<file path="src/rtl/mips_multicycle_control.sv">
`default_nettype none
// ============================================================================
// Module   : mips_multicycle_control
// Purpose  : Moore-FSM control unit for a multi-cycle MIPS datapath.
//            Sequences fetch/decode/execute/memory/writeback, stalls on the
//            memory ready handshake, and holds FP_EX for FP_LATENCY cycles
//            while the floating-point adder completes.
// Ports    : clk, rst           - clock and synchronous active-high reset
//            opcode             - IR[31:26], consulted in DECODE and MEMADR
//            mem_ready          - memory completes the current access
//            pc_write, pc_write_cond, pc_source       - PC update controls
//            i_or_d, mem_read, mem_write, ir_write    - memory / IR controls
//            reg_dst, mem_to_reg, reg_write           - register file controls
//            alu_src_a, alu_src_b, alu_op, floating   - execute controls
//            instr_retired, illegal                   - event pulses
//            state                                    - debug state encoding
// Revision : 1.0 - initial release
// ============================================================================
module mips_multicycle_control #(
    parameter int          FP_LATENCY = 3,
    parameter bit          ENABLE_FP  = 1'b1,
    parameter logic [5:0]  FP_OPCODE  = 6'b010001
) (
    input  logic       clk,
    input  logic       rst,
    input  logic [5:0] opcode,
    input  logic       mem_ready,
    output logic       pc_write,
    output logic       pc_write_cond,
    output logic       i_or_d,
    output logic       mem_read,
    output logic       mem_write,
    output logic       ir_write,
    output logic       reg_dst,
    output logic       mem_to_reg,
    output logic       reg_write,
    output logic       alu_src_a,
    output logic [1:0] alu_src_b,
    output logic [1:0] alu_op,
    output logic [1:0] pc_source,
    output logic       floating,
    output logic       instr_retired,
    output logic       illegal,
    output logic [3:0] state
);

    localparam logic [5:0] c_OP_RTYPE = 6'b000000;
    localparam logic [5:0] c_OP_J     = 6'b000010;
    localparam logic [5:0] c_OP_BEQ   = 6'b000100;
    localparam logic [5:0] c_OP_ADDI  = 6'b001000;
    localparam logic [5:0] c_OP_LW    = 6'b100011;
    localparam logic [5:0] c_OP_SW    = 6'b101011;

    // Counter only has to hold FP_LATENCY-1.
    localparam int c_CNT_W = (FP_LATENCY > 1) ? $clog2(FP_LATENCY) : 1;
    localparam logic [c_CNT_W-1:0] c_FP_LOAD = c_CNT_W'(FP_LATENCY - 1);

    typedef enum logic [3:0] {
        S_FETCH   = 4'd0,
        S_DECODE  = 4'd1,
        S_MEMADR  = 4'd2,
        S_MEMRD   = 4'd3,
        S_MEMWB   = 4'd4,
        S_MEMWR   = 4'd5,
        S_EXEC    = 4'd6,
        S_ALUWB   = 4'd7,
        S_BRANCH  = 4'd8,
        S_JUMP    = 4'd9,
        S_ADDI_EX = 4'd10,
        S_ADDI_WB = 4'd11,
        S_FP_EX   = 4'd12,
        S_FP_WB   = 4'd13,
        S_ILLEGAL = 4'd14,
        S_UNUSED  = 4'd15
    } state_t;

    state_t               r_state;
    state_t               w_next;
    logic [c_CNT_W-1:0]   r_fp_cnt;

    // ------------------------------------------------------------------
    // State register and FP latency counter
    // ------------------------------------------------------------------
    always_ff @(posedge clk) begin
        if (rst) begin
            r_state  <= S_FETCH;
            r_fp_cnt <= '0;
        end else begin
            r_state <= w_next;
            if (r_state == S_DECODE && w_next == S_FP_EX) begin
                r_fp_cnt <= c_FP_LOAD;
            end else if (r_state == S_FP_EX && r_fp_cnt != '0) begin
                r_fp_cnt <= r_fp_cnt - 1'b1;
            end
        end
    end

    // ------------------------------------------------------------------
    // Next state and Moore outputs. Only FETCH's ir_write/pc_write and
    // MEMWR's instr_retired look at mem_ready. Reset blanks everything so
    // an aborted instruction can never write the PC or register file.
    // ------------------------------------------------------------------
    always_comb begin
        w_next        = S_FETCH;
        pc_write      = 1'b0;
        pc_write_cond = 1'b0;
        i_or_d        = 1'b0;
        mem_read      = 1'b0;
        mem_write     = 1'b0;
        ir_write      = 1'b0;
        reg_dst       = 1'b0;
        mem_to_reg    = 1'b0;
        reg_write     = 1'b0;
        alu_src_a     = 1'b0;
        alu_src_b     = 2'b00;
        alu_op        = 2'b00;
        pc_source     = 2'b00;
        floating      = 1'b0;
        instr_retired = 1'b0;
        illegal       = 1'b0;
        state         = r_state;

        case (r_state)
            S_FETCH: begin
                mem_read  = 1'b1;
                alu_src_b = 2'b01;
                ir_write  = mem_ready;
                pc_write  = mem_ready;
                w_next    = mem_ready ? S_DECODE : S_FETCH;
            end
            S_DECODE: begin
                alu_src_b = 2'b11;
                case (opcode)
                    c_OP_LW, c_OP_SW: w_next = S_MEMADR;
                    c_OP_RTYPE:       w_next = S_EXEC;
                    c_OP_BEQ:         w_next = S_BRANCH;
                    c_OP_J:           w_next = S_JUMP;
                    c_OP_ADDI:        w_next = S_ADDI_EX;
                    default: begin
                        if (ENABLE_FP && opcode == FP_OPCODE) begin
                            w_next = S_FP_EX;
                        end else begin
                            w_next = S_ILLEGAL;
                        end
                    end
                endcase
            end
            S_MEMADR: begin
                alu_src_a = 1'b1;
                alu_src_b = 2'b10;
                w_next    = (opcode == c_OP_LW) ? S_MEMRD : S_MEMWR;
            end
            S_MEMRD: begin
                mem_read = 1'b1;
                i_or_d   = 1'b1;
                w_next   = mem_ready ? S_MEMWB : S_MEMRD;
            end
            S_MEMWB: begin
                mem_to_reg    = 1'b1;
                reg_write     = 1'b1;
                instr_retired = 1'b1;
            end
            S_MEMWR: begin
                mem_write     = 1'b1;
                i_or_d        = 1'b1;
                instr_retired = mem_ready;
                w_next        = mem_ready ? S_FETCH : S_MEMWR;
            end
            S_EXEC: begin
                alu_src_a = 1'b1;
                alu_op    = 2'b10;
                w_next    = S_ALUWB;
            end
            S_ALUWB: begin
                reg_dst       = 1'b1;
                reg_write     = 1'b1;
                instr_retired = 1'b1;
            end
            S_BRANCH: begin
                alu_src_a     = 1'b1;
                alu_op        = 2'b01;
                pc_write_cond = 1'b1;
                pc_source     = 2'b01;
                instr_retired = 1'b1;
            end
            S_JUMP: begin
                pc_write      = 1'b1;
                pc_source     = 2'b10;
                instr_retired = 1'b1;
            end
            S_ADDI_EX: begin
                alu_src_a = 1'b1;
                alu_src_b = 2'b10;
                w_next    = S_ADDI_WB;
            end
            S_ADDI_WB: begin
                reg_write     = 1'b1;
                instr_retired = 1'b1;
            end
            S_FP_EX: begin
                alu_src_a = 1'b1;
                floating  = 1'b1;
                // Counter was loaded with FP_LATENCY-1 on entry.
                w_next    = (r_fp_cnt == '0) ? S_FP_WB : S_FP_EX;
            end
            S_FP_WB: begin
                reg_dst       = 1'b1;
                floating      = 1'b1;
                reg_write     = 1'b1;
                instr_retired = 1'b1;
            end
            S_ILLEGAL: begin
                illegal       = 1'b1;
                instr_retired = 1'b1;
            end
            default: begin
                w_next = S_FETCH;
            end
        endcase

        if (rst) begin
            pc_write      = 1'b0;
            pc_write_cond = 1'b0;
            i_or_d        = 1'b0;
            mem_read      = 1'b0;
            mem_write     = 1'b0;
            ir_write      = 1'b0;
            reg_dst       = 1'b0;
            mem_to_reg    = 1'b0;
            reg_write     = 1'b0;
            alu_src_a     = 1'b0;
            alu_src_b     = 2'b00;
            alu_op        = 2'b00;
            pc_source     = 2'b00;
            floating      = 1'b0;
            instr_retired = 1'b0;
            illegal       = 1'b0;
            state         = 4'd0;
        end
    end

endmodule
`default_nettype wire

</file>
<file path="config.mk">
export PLATFORM = ihp-sg13g2
export DESIGN_NAME = mips_multicycle_control
export DESIGN_NICKNAME = d
export VERILOG_FILES = /design/src/rtl/mips_multicycle_control.sv
export SDC_FILE = /design/constraint.sdc
export NUM_CORES = 1
export LEC_CHECK = 0
export BUFFER_PORTS_ARGS = -buffer_cell sg13g2_buf_1
export CORE_AREA = 35 35 98 101
export CTS_BUF_LIST = sg13g2_buf_2 sg13g2_buf_4 sg13g2_buf_8
export DETAILED_ROUTE_END_ITERATION = 8
export DIE_AREA = 0 0 133 136
export PLACE_DENSITY = 0.65
export SYNTH_ARGS = -nofsm -noshare
export SYNTH_HDL_FRONTEND = slang
export SYNTH_SLANG_ARGS = --single-unit
export TNS_END_PERCENT = 5
</file>
<file path="constraint.sdc">
create_clock -name clk -period 1.4 [get_ports clk]
set_clock_uncertainty 0.2 [all_clocks]
set_input_delay 0.14 -clock clk [delete_from_list [all_inputs] [get_ports clk]]
set_output_delay 0.14 -clock clk [all_outputs]
set_load 0.02 [all_outputs]
</file>
# Word-level counts from Yosys, hierarchy flattened

Index checks and enable logic that the tools add are counted.
Widths: inputs -> output; s select.

Bits in registers: 6
Input port bits: 9
Output and inout bits: 23
Logic and storage cells: 85

Add/subtract/negate cells: 1
Equal/unequal tests: 21
Multiplexer cells: 43
Reductions and logical operators: 17

Operators by type and width:

| cell               | number |
|---|---|
| $eq 4x4->1 const B | 8 |
| $pmux 4 s8         | 1 |
| $mux 1             | 26 |
| $pmux 4 s5         | 1 |
| $eq 4x3->1 const B | 4 |
| $reduce_or 2->1    | 7 |
| $eq 6x6->1 const B | 2 |
| $mux 2             | 6 |
| $mux 3             | 3 |
| $eq 4x2->1 const B | 2 |
| $pmux 2 s2         | 2 |
| $reduce_or 7->1    | 1 |
| $eq 6x2->1 const B | 1 |
| $eq 6x3->1 const B | 1 |
| $eq 6x4->1 const B | 1 |
| $eq 6x5->1 const B | 1 |
| $logic_not 6->1    | 1 |
| $pmux 2 s3         | 1 |
| $reduce_or 5->1    | 1 |
| $eq 4x1->1 const B | 1 |
| $logic_not 4->1    | 1 |
| $mux 4             | 1 |
| $pmux 1 s2         | 2 |
| $reduce_bool 2->1  | 2 |
| other kinds (4)    | 5 |

# Longest topological paths before layout

Gate-level depths: netlist of the first run.

Depth in word-level cells: 7
Depth in mapped cells: 7

# Worst setup path before layout of the first run

OpenSTA, ideal clock, no wires.

Kind: flip-flop to output port
Start point: reg r_state[2]
End point: out alu_op[0]
Data arrival time: 1061 ps
Path slack: -1 ps
Cell stages (with the launch flop): 5
Buffers on the path: 3
Path through: dfrbpq_1 -> buf_16 -> buf_1 -> nor4_1 -> buf_1

Cells in the longest elaborated chain, start to end: 3
Elaborated cells between the ends (all ways): 4
Those cells by class: 2 x eq/ne; 2 x mux

Ends and longest elaborated chain:

| element                                         | RTL line | RTL |
|---|---|---|
| start: declaration                              | 77       | `state_t r_state;` |
| start signal: assignment                        | 89       | `r_state <= w_next;` |
| $eq 4x4->1 / $eq 4x3->1 (equally long branches) | 123      | `case (r_state)` |
| $pmux 2 s2 (*)                                  | 123      |  |
| $mux 2 (*)                                      | 221      | `if (rst) begin` |
| end: declaration                                | 39       | `output logic [1:0] alu_op,` |

Mark *: on every way between the ends. The rest lies on a longest branch, timed or not.

# Worst setup path in the final report of the first run

Start point: reg r_state[0]
End point: out instr_retired

Cells in the longest elaborated chain, start to end: 4
Elaborated cells between the ends (all ways): 11
Those cells by class: 8 x eq/ne; 2 x mux; 1 x reduce/logical

Ends and longest elaborated chain:

| element                                         | RTL line | RTL |
|---|---|---|
| $eq 4x4->1 / $eq 4x3->1 (equally long branches) | 123      |  |
| $reduce_or 7->1 (no source line)                | n/a      |  |
| $pmux 1 s2 (*)                                  | 123      |  |
| $mux 1 (*)                                      | 221      |  |
| end: declaration                                | 42       | `output logic instr_retired,` |

Marks and branches as above.

==> results of run 1 <==
## state kept, by name, indices dropped and copies added, names as in the netlist
signal and cells:
r_state 4, r_fp_cnt 2
## per-stage QoR
step                      worst slack, ps  std cells
after global placement               9.40        193
final                               -37.2        203
after CTS                           -8.45        197
after floorplan                      21.3        140
after global routing                -97.9        203
after detailed placement            -44.2        193
## where the power goes
part | switching (mW) | internal [mW]
sequential | 0.0529 | 0.302
combinational | 0.617 | 0.511
clock | 0.0376 | 0.0420
total | 0.708 | 0.855
## critical path, stage by stage, from the launching register on
cell and delay (ps):
dfrbpq_2 230, buf_1 90, nor2b_1 130, buf_2 120, a21oi_2 70, nor2_1 130, nor4_2 80, buf_2 120
## what timing repair did
action / in CTS / in global routing
setup buffers: 1 / 6
resized for setup: 16 / 25
pin swaps: 0 / 5
setup endpoints to repair: 11 / 20
## metal layers
layer | vias to the layer above | part of all wire, % | GRT usage [%]
Metal5 | - | 0 | 0
Metal2 | 522 | 61 | 8.67
Metal3 | 18 | 38 | 4.67
Metal4 | 0 | 0.88 | 0
Metal1 | 600 | - | -
## Yosys cell counts, drive strengths merged
cell	count	share of area [%]
a21o	2	1.6
buf	11	9.8
or3	4	3.3
nand3	4	2.4
a21oi	7	4.1
nor2b	11	6.5
nor3	9	5.3
a221oi	1	0.94
nor4	8	5.7
nor2	17	8.2
xor2	2	1.9
and2	1	0.59
or2	2	1.2
a22oi	2	1.4
xnor2	1	0.94
nand4	6	4.2
nand2b	6	3.5
mux2	1	1.2
o21ai	8	4.7
nand3b	3	2.5
and3	1	0.82
tiehi	1	0.47
inv	10	3.5
or4	2	1.9
nand2	9	4.2
dfrbpq	6	19
## logic make-up (layout without fill, tap and decap cells)
| logic type | after synthesis | after routing | share of synthesized area (%) |
|---|---|---|---|
| simple gates | 83 | 83 | 50.3 |
| flops | 6 | 6 | 19.1 |
| other cells | 1 | 6 | 0.471 |
| mux | 1 | 1 | 1.18 |
| compound gates | 20 | 20 | 12.8 |
| xor+xnor | 3 | 3 | 2.83 |
| buf+inv | 21 | 84 | 13.3 |
## layout make-up
cell class | count | area [um^2] | share of cell area (%)
sequential | 6 | 299 | 13.7
inverter | 10 | 59.9 | 2.73
timing repair buffer | 71 | 621 | 28.3
clock buffer | 3 | 27.2 | 1.24
tie | 6 | 43.5 | 1.99
multi-input combinational | 107 | 1140 | 52.1
## cell usage in the layout (no fill, tap or decap), drive strengths merged
master | Yosys | routed
a21o | 2 | 2
a21oi | 7 | 7
a221oi | 1 | 1
a22oi | 2 | 2
and2 | 1 | 1
and3 | 1 | 1
buf | 11 | 74
dfrbpq | 6 | 6
inv | 10 | 10
mux2 | 1 | 1
nand2 | 9 | 9
nand2b | 6 | 6
nand3 | 4 | 4
nand3b | 3 | 3
nand4 | 6 | 6
nor2 | 17 | 17
nor2b | 11 | 11
nor3 | 9 | 9
nor4 | 8 | 8
o21ai | 8 | 8
or2 | 2 | 2
or3 | 4 | 4
or4 | 2 | 2
tiehi | 1 | 6
xnor2 | 1 | 1
xor2 | 2 | 2
## worst max-delay path by stage
stage	from	endpoint	cells after the start
after floorplan	r_state[2]	pc_write	4
after global placement	opcode[2]	r_fp_cnt[1]	7
after detailed placement	opcode[2]	r_fp_cnt[1]	7
after CTS	r_state[1]	instr_retired	7
after global routing	r_state[0]	instr_retired	7
final	r_state[0]	instr_retired	7
==> impl_metrics.yaml, run 1 <==
detailed_routing:
  metal2Wirelength_um: 2850
  via_per_inst: 5.62
  firstDrtPassIters: 4
  drt_iter0_drc: 74
  routed_wl_um: 4670
  wl_metal3_um: 1780
  dr_wl_metal4_um: 41
  drtAntennaViolNets: 0
  drc: 0
  wire_per_inst_um: 23.0
  via_count: 1140
clock_network:
  hold_buffers: 0
  path_clk_slew_ps: 40
  clk_latency_ps: 140
  tritoncts: "done"
  cts_root_buffer: "buf_2"
  cts_sinks: 6
  numCtsBuffers: 3
  clk_path_buf_depth: 2
  htreeDepth: 1
worst_setup_path:
  reg2reg_to: "r_fp_cnt[1]"
  cp_max_fo: 7
  required_ps: 1060
  r2r_start: "r_state[0]"
  r2r_cells: 8
  crit_path_start_kind: "register"
  arrival_ps: 1100
  r2r_slack_ps: -10
  crit_type: "register to output pin"
  cp-end-kind: "output pin"
timing:
  setup_viol: 2
  setup_ws_ps: -37.2
  min_period_ps: 1440
  slew_headroom_pct: 92.6
  drv_fanout: 0
  finalCritPeriodShare_pct: 103
  rsz0062_at_grt: "true"
  tns_ps: -47.9
  finalHoldViolations: 0
  holdWs_ps: 124
  max_freq_mhz: 696
  tightest_slew_ps: 186
  drv_slew: 0
floorplan:
  die_area_um2: 18100
  boundaryPins: 32
  row_count: 16
  die_w_um: 133
  start_util_pct: 40.5
  coreArea_um2: 3800
  die_h_um: 136
  taps: 0
place:
  io_buffer_count: 31
  dp_hpwl_um: 3760
  gp_congestion: 0.517
  postPlaceCellArea_um2: 1930
run:
  maxCapViolations: 0
power_and_ir_drop:
  peakVddDrop_v: 0.00429
  p_leak_nw: 110
  finalPower_mw: 1.56
  p_per_area_nw_per_um2: 713
grt:
  grt_max_degree: 9
  grt_pass1_vias: 1084
  antenna_found_initial: 0
  grt_usage_pct: 3.22
  grt_pass1_wl_um: 6660
  grt-ovfl-total: 0
synthesis:
  yosys_warnings: 1
  ys_ff_latch: 6
  syn_area_per_cell_um2: 11.4
  syn_inst: 135
  ys_types: 31
  synth.yosys.seq_area_share_pct: 19.1
  syn_area_um2: 1540
worst_hold_path:
  min_path_type: "register to register"
  worstHoldStart: "r_fp_cnt[1]"
  min_to: "r_fp_cnt[1]"
  hold_path_depth: 2
finish:
  final_layout_size_suffix_gt1_share_pct: 23.2
  diodes: 0
  final_util_pct: 57.6
  num-fill-cells: 229
  fin_area_um2: 2190
  num-nets-final: 214
  area_growth_syn_to_layout_pct: 42.3
status:
  violations: "negative setup slack"
  status: "finished, violations left"
Note: power is estimated with default switching activity, not from simulation.
==> run 2, diff against run 1 <==
--- a/config.mk
+++ b/config.mk
@@ -10,7 +10,8 @@
 export CTS_BUF_LIST = sg13g2_buf_2 sg13g2_buf_4 sg13g2_buf_8
 export DETAILED_ROUTE_END_ITERATION = 8
 export DIE_AREA = 0 0 133 136
-export PLACE_DENSITY = 0.65
+export PLACE_DENSITY = 0.62
+export SETUP_SLACK_MARGIN = 0.4
 export SYNTH_ARGS = -nofsm -noshare
 export SYNTH_HDL_FRONTEND = slang
 export SYNTH_SLANG_ARGS = --single-unit
==> constraint.sdc (replaced) <==
create_clock -name clk -period 1.55 [get_ports clk]
set_clock_uncertainty 0.2 [all_clocks]
set_input_delay 0.155 -clock clk [delete_from_list [all_inputs] [get_ports clk]]
set_output_delay 0.155 -clock clk [all_outputs]
set_load 0.02 [all_outputs]
==> impl_metrics.yaml, run 2 (synthesis results as in run 1) <==
timing:
  min_period_ps: 1410
  rsz0062_at_grt: "true"
  drv_fanout: 0
  setup_ws_ps: 138
  tns_ps: 0
  setup_viol: 0
  slew_headroom_pct: 90.7
  finalCritPeriodShare_pct: 91.1
  finalHoldViolations: 0
  drv_slew: 0
  tightest_slew_ps: 232
  max_freq_mhz: 708
power_and_ir_drop:
  peakVddDrop_v: 0.00513
  p_leak_nw: 111
  p_per_area_nw_per_um2: 647
detailed_routing:
  drc: 0
  via_count: 1157
  routed_wl_um: 4830
  via_per_inst: 5.70
  drtAntennaViolNets: 0
  drt_iter0_drc: 45
  firstDrtPassIters: 4
  wire_per_inst_um: 23.8
floorplan:
  taps: 0
  row_count: 16
  die_h_um: 136
  coreArea_um2: 3800
  boundaryPins: 32
  die_area_um2: 18100
  start_util_pct: 40.5
  die_w_um: 133
worst_setup_path:
  crit_path_start_kind: "register"
  cp-end-kind: "output pin"
  arrival_ps: 1060
  crit_type: "register to output pin"
  required_ps: 1190
  cp_max_fo: 8
run:
  maxCapViolations: 0
grt:
  grt_pass1_vias: 1056
  grt_pass1_wl_um: 6960
  grt_usage_pct: 3.42
  grt_max_degree: 9
  antenna_found_initial: 0
  grt-ovfl-total: 0
finish:
  diodes: 0
  area_growth_syn_to_layout_pct: 40.6
  reg_top3: "r_state (4), r_fp_cnt (2)"
  final_layout_size_suffix_gt1_share_pct: 23.2
  largest_register: "r_state"
  num-nets-final: 213
  final_cell_mix: "45 x buf_1, 25 x buf_2, 14 x nor2_1"
  final_common_cell: "buf_1"
  num-fill-cells: 231
  largest_reg_flops: 4
  stdcell_count: 203
status:
  status: "complete, no violations"
place:
  dp.cells: 181
  gp_congestion: 0.490
  dp_hpwl_um: 3730
  io_buffer_count: 31
  place_ws_ps: 130
clock_network:
  htreeDepth: 1
  tritoncts: "done"
  cts_sinks: 6
  numCtsBuffers: 3
  cts_root_buffer: "buf_2"
  clk_latency_ps: 150
  path_clk_slew_ps: 40
  clk_path_buf_depth: 2
  hold_buffers: 0
worst_hold_path:
  min_path_type: "register to register"
## run 2: cell count changes in the layout (fill, tap and decap cells not counted), moves of 2 or more
cell,delta
buf_1,-3
buf_2,+4
nand2_1,+2
nand2_2,-2
nand2b_1,+2
nand2b_2,-2
## run 2: critical path, cell delays in order (launching register included)
cell      delay (ps)
dfrbpq_2         210
buf_8             90
buf_2            100
buf_8             90
nor4_1           230
buf_1            190
## run 2: layer usage
layer / vias up / wire length, um / global-route usage [%]
Metal4: 0 / 65 / 0
Metal2: 534 / 2960 / 9.48
Metal1: 600 / - / -
Metal3: 23 / 1800 / 4.77
Metal5: - / 0 / 0
## run 2: what timing repair did
item                       CTS  global route
setup buffers               15             3
pin swaps                    3             5
resized for setup           31             5
setup endpoints to repair   25            27
## run 2: worst paths after layout
check | from | endpoint | slack, ps | cells past startpoint
setup reg to reg | r_state[0] | r_fp_cnt[1] | 150 | 9
hold reg to reg | r_fp_cnt[1] | r_fp_cnt[1] | 120 | 2
setup / recovery | r_state[3] | alu_src_b[0] | 140 | 5
hold / removal | r_fp_cnt[1] | r_fp_cnt[1] | 120 | 2
## run 2: power by group
part	internal, mW	switching (mW)
registers	0.274	0.0414
logic	0.437	0.566
clock network	0.0502	0.0341
total	0.761	0.642
## run 2: through the flow
| step | total power [mW] | utilization, % | area (um^2) | hold slack (ps) |
|---|---|---|---|---|
| floorplan | 0.931 | - | 1650 | 86.9 |
| CTS | 1.33 | 55.5 | 2110 | 125 |
| detailed placement | 1.09 | 49.0 | 1870 | 112 |
| finish | 1.40 | 57.0 | 2170 | 121 |
| global route | 1.49 | 57.0 | 2170 | 149 |
| global placement | 1.08 | 49.0 | 1870 | 120 |
## run 2: area by class of cell
class	count	area [um^2]	area share [%]
multi-input cells	107	1120	51.6
repair buffers	70	611	28.2
flip-flops and latches	6	301	13.9
inverters	10	56.2	2.60
tie cells	6	43.5	2.01
clock buffers	4	36.3	1.68
==> run 3, diff against run 2 <==
==> constraint.sdc (replaced) <==
create_clock -name clk -period 1.34 [get_ports clk]
set_clock_uncertainty 0.2 [all_clocks]
set_input_delay 0.134 -clock clk [delete_from_list [all_inputs] [get_ports clk]]
set_output_delay 0.134 -clock clk [all_outputs]
set_load 0.02 [all_outputs]
==> impl_metrics.yaml, run 3 (synthesis results as in run 1) <==
status:
  status: "finished, violations left"
  violations: "negative setup slack"
grt:
  antenna_found_initial: 0
  grt_pass1_wl_um: 7320
  grt_max_degree: 9
  grt_pass1_vias: 1142
  grt-ovfl-total: 0
  grt_usage_pct: 3.61
worst_setup_path:
  required_ps: 1160
  slowest_stage: "dfrbpq_2"
  arrival_ps: 1210
  cp_max_fo: 8
  path_cells: "buf_2 > nor2_2 > o21ai_1 > buf_1 > buf_1 > a221oi_1 > nor2_2 > or4_1 > o21ai_1"
  cp-end-kind: "register"
  crit_family: "simple AND/OR/NAND/NOR gates"
  crit_path_start_kind: "register"
  slowest_delay_ps: 230
  critPathBufInv: 3
  crit_type: "register to register"
timing:
  setup_viol: 6
  finalCritPeriodShare_pct: 104
  tightest_slew_ps: 184
  min_period_ps: 1390
  rsz0062_at_grt: "true"
  max_freq_mhz: 720
  drv_fanout: 0
  drv_slew: 0
  finalHoldViolations: 0
  setup_ws_ps: -49.7
  slew_headroom_pct: 92.7
place:
  postPlaceCellArea_um2: 1990
  gp_congestion: 0.496
  dp.cells: 197
  dp_hpwl_um: 3870
  io_buffer_count: 31
clock_network:
  clk_latency_ps: 150
  path_clk_slew_ps: 40
  cts_root_buffer: "buf_2"
  numCtsBuffers: 3
  htreeDepth: 1
  hold_buffers: 0
  tritoncts: "done"
  cts_sinks: 6
  clk_path_buf_depth: 2
finish:
  num-nets-final: 226
  reg_top3: "r_state (4), r_fp_cnt (2)"
  largest_register: "r_state"
  final_util_pct: 64.1
  stdcell_count: 216
  final_layout_size_suffix_gt1_share_pct: 28.2
  final_common_cell: "buf_1"
  area_growth_syn_to_layout_pct: 58.2
  diodes: 0
  final_cell_mix: "47 x buf_1, 30 x buf_2, 14 x nor2_1, 10 x nor2b_1, 9 x inv_1"
  largest_reg_flops: 4
  fin_area_um2: 2440
power_and_ir_drop:
  p_per_area_nw_per_um2: 735
  peakVddDrop_v: 0.00509
  finalPower_mw: 1.79
  p_leak_nw: 102
detailed_routing:
  drt_iter0_drc: 68
  drc: 0
  wire_per_inst_um: 23.2
  drtAntennaViolNets: 0
  firstDrtPassIters: 4
  via_count: 1182
  via_per_inst: 5.47
  routed_wl_um: 5020
run:
  maxCapViolations: 0
floorplan:
  die_w_um: 133
  coreArea_um2: 3800
  row_count: 16
  die_h_um: 136
  die_area_um2: 18100
  taps: 0
  start_util_pct: 40.5
  boundaryPins: 32
worst_hold_path:
  min_path_type: "register to register"
[run 3: where the power goes]
group          internal (mW)  switching, mW
logic                  0.647          0.670
registers              0.317         0.0577
clock network         0.0581         0.0410
total                   1.02          0.769
[run 3: worst paths after layout]
check / start / to / slack (ps) / cells past startpoint
worst min-delay path: r_fp_cnt[1] / r_fp_cnt[1] / 130 / 2
worst max-delay path: r_state[2] / r_fp_cnt[1] / -50 / 9
worst max register to register: r_state[2] / r_fp_cnt[1] / -50 / 9
worst min register to register: r_fp_cnt[1] / r_fp_cnt[1] / 130 / 2
[run 3: repair_timing]
item / in CTS / in global routing
setup buffers: 11 / 4
resized for setup: 40 / 15
pin swaps: 10 / 8
endpoints found under the hold margin: 0 / 0
setup endpoints to repair: 29 / 29
[run 3: cell type report]
type / instances / area (um^2)
sequential: 6 / 301
multi-input combinational: 107 / 1140
tie: 6 / 43.5
fill: 209 / 1370
timing repair buffer: 83 / 856
clock buffer: 4 / 36.3
inverter: 10 / 59.9
[run 3: per-layer routing]
layer   track usage [%]  wire, um  vias up
Metal5                0         0        -
Metal4            0.380       281        0
Metal3             5.10      1860       42
Metal2             9.53      2880      517
Metal1                -         -      623
[run 3: worst min-delay path, stage by stage, from the launching register on]
cell	delay, ps
dfrbpq_1	190
nand2b_1	50
o21ai_1	60
[run 3: per-stage QoR]
step | setup WS [ps] | hold slack (ps) | setup TNS (ps)
4_1_cts | -34.8 | 125 | -95.3
5_1_grt | -153 | 152 | -1020
3_5_place_dp | -34.4 | 110 | -40.2
6_report | -49.7 | 133 | -159
3_3_place_gp | -11.9 | 113 | -11.9
2_1_floorplan | 97.9 | 86.7 | 0
